**src/rtl/kds_ctrl.sv**
```systemverilog
// kds_ctrl: load-then-run controller for a kernel store built from NB_BLOCKS
// groups of three FIFOs. LOAD streams kernel triplets into the store one block
// at a time. RUN rotates every FIFO one entry per permitted step.
// Optional feature macro: KDS_CTRL_RERUN_EN. It adds a rerun input that restarts
// RUN on an already loaded kernel without reloading it.
module kds_ctrl #(
  parameter int IO_DATA_WIDTH = 16,
  parameter int NB_BLOCKS     = 12,
  parameter int FIFO_DEPTH    = 8
) (
  input  logic                          clk,
  input  logic                          srst_in,
  input  logic                          start,
  input  logic [15:0]                   nb_steps,
  input  logic [IO_DATA_WIDTH-1:0]      k_data_1,
  input  logic [IO_DATA_WIDTH-1:0]      k_data_2,
  input  logic [IO_DATA_WIDTH-1:0]      k_data_3,
  input  logic                          k_valid,
  output logic                          k_ready,
  output logic [IO_DATA_WIDTH-1:0]      v_1,
  output logic [IO_DATA_WIDTH-1:0]      v_2,
  output logic [IO_DATA_WIDTH-1:0]      v_3,
  output logic [NB_BLOCKS-1:0]          LE_select,
  output logic                          cycle_enable,
  input  logic                          step_en,
`ifdef KDS_CTRL_RERUN_EN
  input  logic                          rerun,
`endif
  output logic [$clog2(FIFO_DEPTH)-1:0] step_idx,
  output logic                          busy,
  output logic                          done
);

  localparam int IDX_W = $clog2(FIFO_DEPTH);
  localparam int BLK_W = (NB_BLOCKS > 1) ? $clog2(NB_BLOCKS) : 1;
  localparam logic [IDX_W-1:0] WORD_LAST = IDX_W'(FIFO_DEPTH - 1);
  localparam logic [BLK_W-1:0] BLK_LAST  = BLK_W'(NB_BLOCKS - 1);

  localparam logic [1:0] S_IDLE = 2'd0;
  localparam logic [1:0] S_LOAD = 2'd1;
  localparam logic [1:0] S_RUN  = 2'd2;
  localparam logic [1:0] S_DONE = 2'd3;

  logic [1:0]       state;
  logic [1:0]       state_nx;
  logic [BLK_W-1:0] blk_cnt;
  logic [IDX_W-1:0] word_cnt;
  logic [15:0]      step_cnt;
  logic [15:0]      steps_lat;

  logic start_acc;
  logic rerun_acc;
  logic load_xfer;
  logic load_last;
  logic run_pending;
  logic run_step;
  logic run_finish;

  // The data path does not pass through the controller; these are plain copies.
  assign v_1 = k_data_1;
  assign v_2 = k_data_2;
  assign v_3 = k_data_3;

  assign start_acc   = (state == S_IDLE) && start;
  assign load_xfer   = (state == S_LOAD) && k_valid;
  assign load_last   = load_xfer && (blk_cnt == BLK_LAST) && (word_cnt == WORD_LAST);
  assign run_pending = (step_cnt != steps_lat);
  assign run_step    = (state == S_RUN) && step_en && run_pending;
  // Leave RUN right after the final step so that done follows that step by one
  // cycle; a zero-step job leaves on the first RUN cycle instead.
  assign run_finish  = (state == S_RUN) &&
                       (!run_pending || (run_step && ((step_cnt + 16'd1) == steps_lat)));

`ifdef KDS_CTRL_RERUN_EN
  logic kernel_loaded;

  // Start has priority; rerun needs a kernel left in the store by a completed LOAD.
  assign rerun_acc = (state == S_IDLE) && !start && rerun && kernel_loaded;

  // Track whether the store holds a complete kernel from the last LOAD.
  always_ff @(posedge clk) begin
    if (srst_in) begin
      kernel_loaded <= 1'b0;
    end else if (start_acc) begin
      kernel_loaded <= 1'b0;
    end else if (load_last) begin
      kernel_loaded <= 1'b1;
    end else begin
      kernel_loaded <= kernel_loaded;
    end
  end
`else
  assign rerun_acc = 1'b0;
`endif

  assign k_ready      = (state == S_LOAD);
  assign cycle_enable = run_step;
  assign busy         = (state == S_LOAD) || (state == S_RUN);
  assign done         = (state == S_DONE);

  // One-hot write strobe for the block being filled, only on an actual transfer.
  always_comb begin
    LE_select = '0;
    if (load_xfer) begin
      LE_select[blk_cnt] = 1'b1;
    end else begin
      LE_select = '0;
    end
  end

  // Next-state decode.
  always_comb begin
    state_nx = state;
    case (state)
      S_IDLE: begin
        if (start_acc) begin
          state_nx = S_LOAD;
        end else if (rerun_acc) begin
          state_nx = S_RUN;
        end else begin
          state_nx = S_IDLE;
        end
      end
      S_LOAD: begin
        if (load_last) begin
          state_nx = S_RUN;
        end else begin
          state_nx = S_LOAD;
        end
      end
      S_RUN: begin
        if (run_finish) begin
          state_nx = S_DONE;
        end else begin
          state_nx = S_RUN;
        end
      end
      S_DONE:  state_nx = S_IDLE;
      default: state_nx = S_IDLE;
    endcase
  end

  // State register.
  always_ff @(posedge clk) begin
    if (srst_in) begin
      state <= S_IDLE;
    end else begin
      state <= state_nx;
    end
  end

  // Load counters: word within a block, then block within the store.
  always_ff @(posedge clk) begin
    if (srst_in) begin
      blk_cnt  <= '0;
      word_cnt <= '0;
    end else if (start_acc) begin
      blk_cnt  <= '0;
      word_cnt <= '0;
    end else if (load_xfer) begin
      if (word_cnt == WORD_LAST) begin
        word_cnt <= '0;
        blk_cnt  <= blk_cnt + BLK_W'(1);
      end else begin
        word_cnt <= word_cnt + IDX_W'(1);
        blk_cnt  <= blk_cnt;
      end
    end else begin
      blk_cnt  <= blk_cnt;
      word_cnt <= word_cnt;
    end
  end

  // Step budget and rotation position. A rerun keeps step_idx because the
  // FIFOs still sit at the position the previous run left them in.
  always_ff @(posedge clk) begin
    if (srst_in) begin
      step_cnt  <= 16'd0;
      steps_lat <= 16'd0;
      step_idx  <= '0;
    end else if (start_acc) begin
      step_cnt  <= 16'd0;
      steps_lat <= nb_steps;
      step_idx  <= '0;
    end else if (rerun_acc) begin
      step_cnt  <= 16'd0;
      steps_lat <= nb_steps;
      step_idx  <= step_idx;
    end else if (run_step) begin
      step_cnt  <= step_cnt + 16'd1;
      steps_lat <= steps_lat;
      step_idx  <= step_idx + IDX_W'(1);
    end else begin
      step_cnt  <= step_cnt;
      steps_lat <= steps_lat;
      step_idx  <= step_idx;
    end
  end

endmodule

```
**config.mk**
```make
export PLATFORM = asap7
export DESIGN_NAME = kds_ctrl
export DESIGN_NICKNAME = d
export VERILOG_FILES = /design/src/rtl/kds_ctrl.sv
export SDC_FILE = /design/constraint.sdc
export NUM_CORES = 1
export LEC_CHECK = 0
export BUFFER_PORTS_ARGS = -buffer_cell BUFx2_ASAP7_75t_R
export CAP_MARGIN = 20
export CORE_MARGIN = 2
export CORE_UTILIZATION = 30
export CORNER = BC
export CTS_CLUSTER_SIZE = 40
export DETAILED_ROUTE_END_ITERATION = 10
export PLACE_DENSITY = 0.65
export SYNTH_ARGS = -nofsm -noshare
export SYNTH_HDL_FRONTEND = slang
export SYNTH_SLANG_ARGS = --single-unit
```
**constraint.sdc**
```tcl
# times in ps, capacitances in fF
create_clock -name clk -period 301 [get_ports clk]
set_clock_uncertainty 5 [all_clocks]
set_input_delay 45.15 -clock clk [delete_from_list [all_inputs] [get_ports clk]]
set_output_delay 45.15 -clock clk [all_outputs]
set_load 2 [all_outputs]
```
* Word level (Yosys, flattened, before mapping)
Cells that the tools add are included.
** Word-level totals
- Register bits after elaboration :: 44
- Input bits :: 69
- Output and inout bits :: 67
- Logic and storage cells :: 43
** Cells by class
- Add/sub/neg operators :: 4
- Order comparisons :: 2
- Equal/unequal tests :: 7
- Muxes and demuxes :: 9
- Reductions and logical operators :: 15
** Operators with widths (number)
- 16-bit by 1-bit adder with 16-bit output (second input constant) :: 1
- 16-bit equality test :: 1
- 16-bit 2-to-1 mux :: 1
- 16-bit != test :: 1
- 12-bit 2-to-1 mux :: 1
- 1-bit logical AND :: 9
- 2-bit one-hot mux with 4 select lines :: 1
- 3-bit by 1-bit adder with 3-bit output (second input constant) :: 2
- 4-bit by 5-bit less-than comparator with 1-bit output (second input constant) :: 1
- 4-bit by 1-bit adder with 4-bit output (second input constant) :: 1
- 1-bit demux with 4-bit select :: 1
- 2-bit equality test (second input constant) :: 2
- 4-bit equality test (second input constant) :: 1
- 4-bit by 1-bit >= comparator with 1-bit output (second input constant) :: 1
- 3-bit equality test (second input constant) :: 1
- 1-bit 2-to-1 mux :: 3
- 3-bit 2-to-1 mux :: 1
- 2-bit by 1-bit equality test with 1-bit output (second input constant) :: 1
- 2-bit zero test :: 1
- 1-bit logical OR :: 2
- 2-bit 2-to-1 mux :: 1
- 2-bit AND reduction :: 1
- 2-bit OR reduction :: 1
- 1-bit zero test :: 1

* Longest topological paths before layout
- Depth in word-level cells :: 8
- Mapped depth :: 9
- Mapped depth without buffers :: 7

* Worst setup path before layout
No wires, ideal clock.
- Kind :: register to register
- From :: register step_cnt[11]
- To :: register step_cnt[2]
- Setup time :: 10.1 ps
- Arrival time :: 223.2 ps
- Data required time :: 285.9 ps
- Slack :: 62.7 ps
- Stages on the path, launching flop included :: 9
- Path buffers :: 1
- Period minus slack after synthesis :: 238.3 ps
- Cells stage by stage :: DFFHQNx1 XOR2x2 OR4x1 OR5x1 OAI21x1 INVx2 BUFx6f AO21x1 OA211x2
** Between the ends
- Word-level cells in the longest chain between the ends :: 2
** Ends and longest elaborated chain
- from (decl) :: line 48 : logic [15:0] step_cnt;
- from (signal assigned) :: line 190 : step_cnt <= step_cnt + 16'd1;
- from (signal assigned) :: line 194 : step_cnt <= step_cnt;
- 16-bit != test :: line 67 : assign run_pending = (step_cnt != steps_lat);
- 1-bit logical AND :: line 68 : assign run_step = (state == S_RUN) && step_en && run_pending;
Every way passes these cells.
A chain may end at the register's enable or synchronous reset.

* Worst setup path in the final report
- From :: register step_cnt[13]
- To :: output port cycle_enable
** Between the ends
- Word-level cells in the longest chain between the ends :: 2
** Ends and longest elaborated chain
- 16-bit != test :: line 67
- 1-bit logical AND :: line 68
- to (decl) :: line 24 : output logic cycle_enable,
Every way passes these cells.

==> impl_metrics.env <==
export IMPL_status="finished clean"
export IMPL_routabilityCongestion=0.567
export IMPL_ant_nets=0
export IMPL_io_buffers=39
export IMPL_path_clk_slew_ps=21
export IMPL_grt_usage_pct=3.91
export IMPL_synth_top_area_share_pct=30.9
export IMPL_worstSkewPairLatency_ps=44
export IMPL_die_y_um=15.8
export IMPL_maxCapViolCount=0
export IMPL_yosys_warnings=1
export IMPL_syn2layout_area_growth_pct=5.20
export IMPL_powerDensity_mw_per_mm2=11200
export IMPL_cts_tree="built"
export IMPL_hold_viol_final=0
export IMPL_netlist_area_um2=41.5
export IMPL_ys_seq_area_share_pct=30.9
export IMPL_first_pass_iters=4
export IMPL_layout_cells_most_common_list="DFFHQNx1, BUFx2, NAND2x1, AND3x1, INVx1"
export IMPL_diodes=0
export IMPL_start_kind="flop"
export IMPL_cts_buffers=5
export IMPL_fin_tns_setup_ps=0
export IMPL_tightestPinTransition_ps=93.2
export IMPL_fin_nets=404
export IMPL_rows=42
export IMPL_grt_pass1_vias=2503
export IMPL_min_from="nb_steps[8]"
export IMPL_ys_ff_latch=44
export IMPL_setup_violations=0
export IMPL_fillers=624
export IMPL_drive_above_1_share_pct=38.1
export IMPL_grt_ovfl_total=0
export IMPL_layoutNonFillerInstCount=420
export IMPL_clkSinkCount=44
export IMPL_r2r_setup_slack_ps=48
export IMPL_placed_cell_area_um2=42.0
export IMPL_slew_headroom_pct=70.9
export IMPL_layout_commonest_cell="DFFHQNx1"
export IMPL_dieArea_um2=248
export IMPL_startpoint="step_cnt[13]"
export IMPL_holdBufCountCts=0
export IMPL_finalPower_uw=489
export IMPL_initial_core_util_pct=31.4
export IMPL_ir_worst_vdd_mv=2.62
export IMPL_yosysTopAreaCell="DFFHQNx1"
export IMPL_layout_setup_ws_ps=11.0
export IMPL_r2r_start="step_cnt[1]"
export IMPL_final_core_util_pct=33.0
export IMPL_die_w_um=15.8
export IMPL_cts_buffer_depth=2
export IMPL_drc=0
export IMPL_syn_inst=347
export IMPL_worstHoldPathCells=2
export IMPL_ios=136
export IMPL_routed_wl_um=795
export IMPL_cp_end_kind="primary output"
export IMPL_pre_cts_ws_ps=43.1
export IMPL_syn_avg_cell_area_um2=0.120
export IMPL_via_per_inst=6.64
export IMPL_dr_first_iter_drc_count=84
export IMPL_grt_max_degree=36
export IMPL_crit_type="flop to primary output"
export IMPL_htreeDepth=2
export IMPL_cp_required_ps=251
export IMPL_root_buffer="BUFx4"
export IMPL_max_freq_ghz=3.45
export IMPL_finalCritPeriodShare_pct=96.3
export IMPL_arrival_ps=240
export IMPL_hold_path_class="primary input to flop"
export IMPL_dpl_cell_count=408
export IMPL_finalCriticalPeriod_ps=290
export IMPL_hold_end="steps_lat[8]"
export IMPL_vias=2787
export IMPL_ys_top_cells_by_area="DFFHQNx1, BUFx2, NAND2x1, XOR2x2, AND3x1"
export IMPL_wl_per_cell_um=1.89
export IMPL_yosys_cell_types_count=31
export IMPL_regToRegEndpoint="state[0]"
export IMPL_fin_area_um2=43.7
export IMPL_r2r_cells=6
export IMPL_cp_max_fo=11
export IMPL_grt_pass1_wl_mm=1.27
export IMPL_power_leakage_nw=28.2
export IMPL_hpwl_um=610
export IMPL_slew_viol_final=0
export IMPL_syn_nets=416
export IMPL_hold_ws_ps=14.0
export IMPL_rsz0062_at_grt="false"
export IMPL_core_area_um2=132
==> repair_timing <==
action / CTS / global route
setup buffers: 0 / 4
resized for setup: 0 / 4
setup endpoints to repair: 0 / 1
==> synthesized netlist by cell type <==
cell type	instances
AO21x2	1
OR4x1	12
AOI22x1	1
INVx1	28
BUFx4f	1
OAI21x1	7
AO21x1	8
BUFx2	61
BUFx3	2
AND2x2	8
AOI21x1	4
NOR2x1	6
AND4x1	6
OA21x2	5
OAI22x1	1
DFFHQNx1	44
AND3x1	32
OA211x2	20
OR2x2	5
OR5x1	4
XOR2x2	18
BUFx6f	4
XNOR2x1	2
INVx2	1
NOR2x2	1
OA222x2	1
AND5x1	4
NAND2x1	35
OR3x1	17
AO31x2	3
XNOR2x2	5
==> sequential cells by signal, summed over array words and instances (netlist names) <==
name,count
step_cnt,16
steps_lat,16
blk_cnt,4
step_idx,3
word_cnt,3
state,2
==> cell type report <==
| cell class | count | area (um^2) | share of cell area, % |
|---|---|---|---|
| multi-input cells | 206 | 22.1 | 50.5 |
| clock inverters | 1 | 0.0729 | 0.167 |
| clock buffers | 7 | 1.18 | 2.71 |
| repair buffers | 49 | 3.72 | 8.52 |
| flip-flops and latches | 44 | 12.9 | 29.5 |
| well taps | 84 | 2.45 | 5.61 |
| inverters | 29 | 1.30 | 2.97 |
==> per-layer routing <==
layer  vias up  wire length [um]  share of wire, %  global-route usage [%]
M7           -                 0                 0                       0
M6           0                 4              0.50                   0.323
M5          20                31               3.9                    1.22
M4          73                78               9.8                    1.72
M3         144               347                44                    7.00
M2        1447               332                42                    8.99
M1        1103                 -                 -                       -
==> critical path, cell delays in order, from the launching register on <==
cell and delay, ps:
DFFHQNx1 49, XOR2x2 26, OR4x1 27, OR5x1 38
OAI21x1 16, INVx3 17, BUFx2 21
==> worst max-delay path by stage <==
stage,slack [ps],depth (start not counted),endpoint
after floorplan,63,8,step_cnt[2]
after global placement,44,6,state[0]
after detailed placement,43,6,state[0]
after CTS,0.9,6,cycle_enable
after global routing,3,6,cycle_enable
final,11,6,cycle_enable
==> power by group <==
group          internal, mW  switching (mW)  leakage, nW
combinational        0.0378          0.0297         19.7
sequential            0.228         0.00772         7.33
clock                 0.108          0.0775         1.11
total                 0.374           0.115         28.2
==> cell families after synthesis <==
| group | count (synthesis) | share of synthesized area [%] |
|---|---|---|
| compound gates | 51 | 14.7 |
| xor+xnor | 25 | 9.73 |
| buf+inv | 97 | 15.9 |
| flops | 44 | 30.9 |
| simple gates | 130 | 28.7 |
Power figures use the tool's default switching activity.
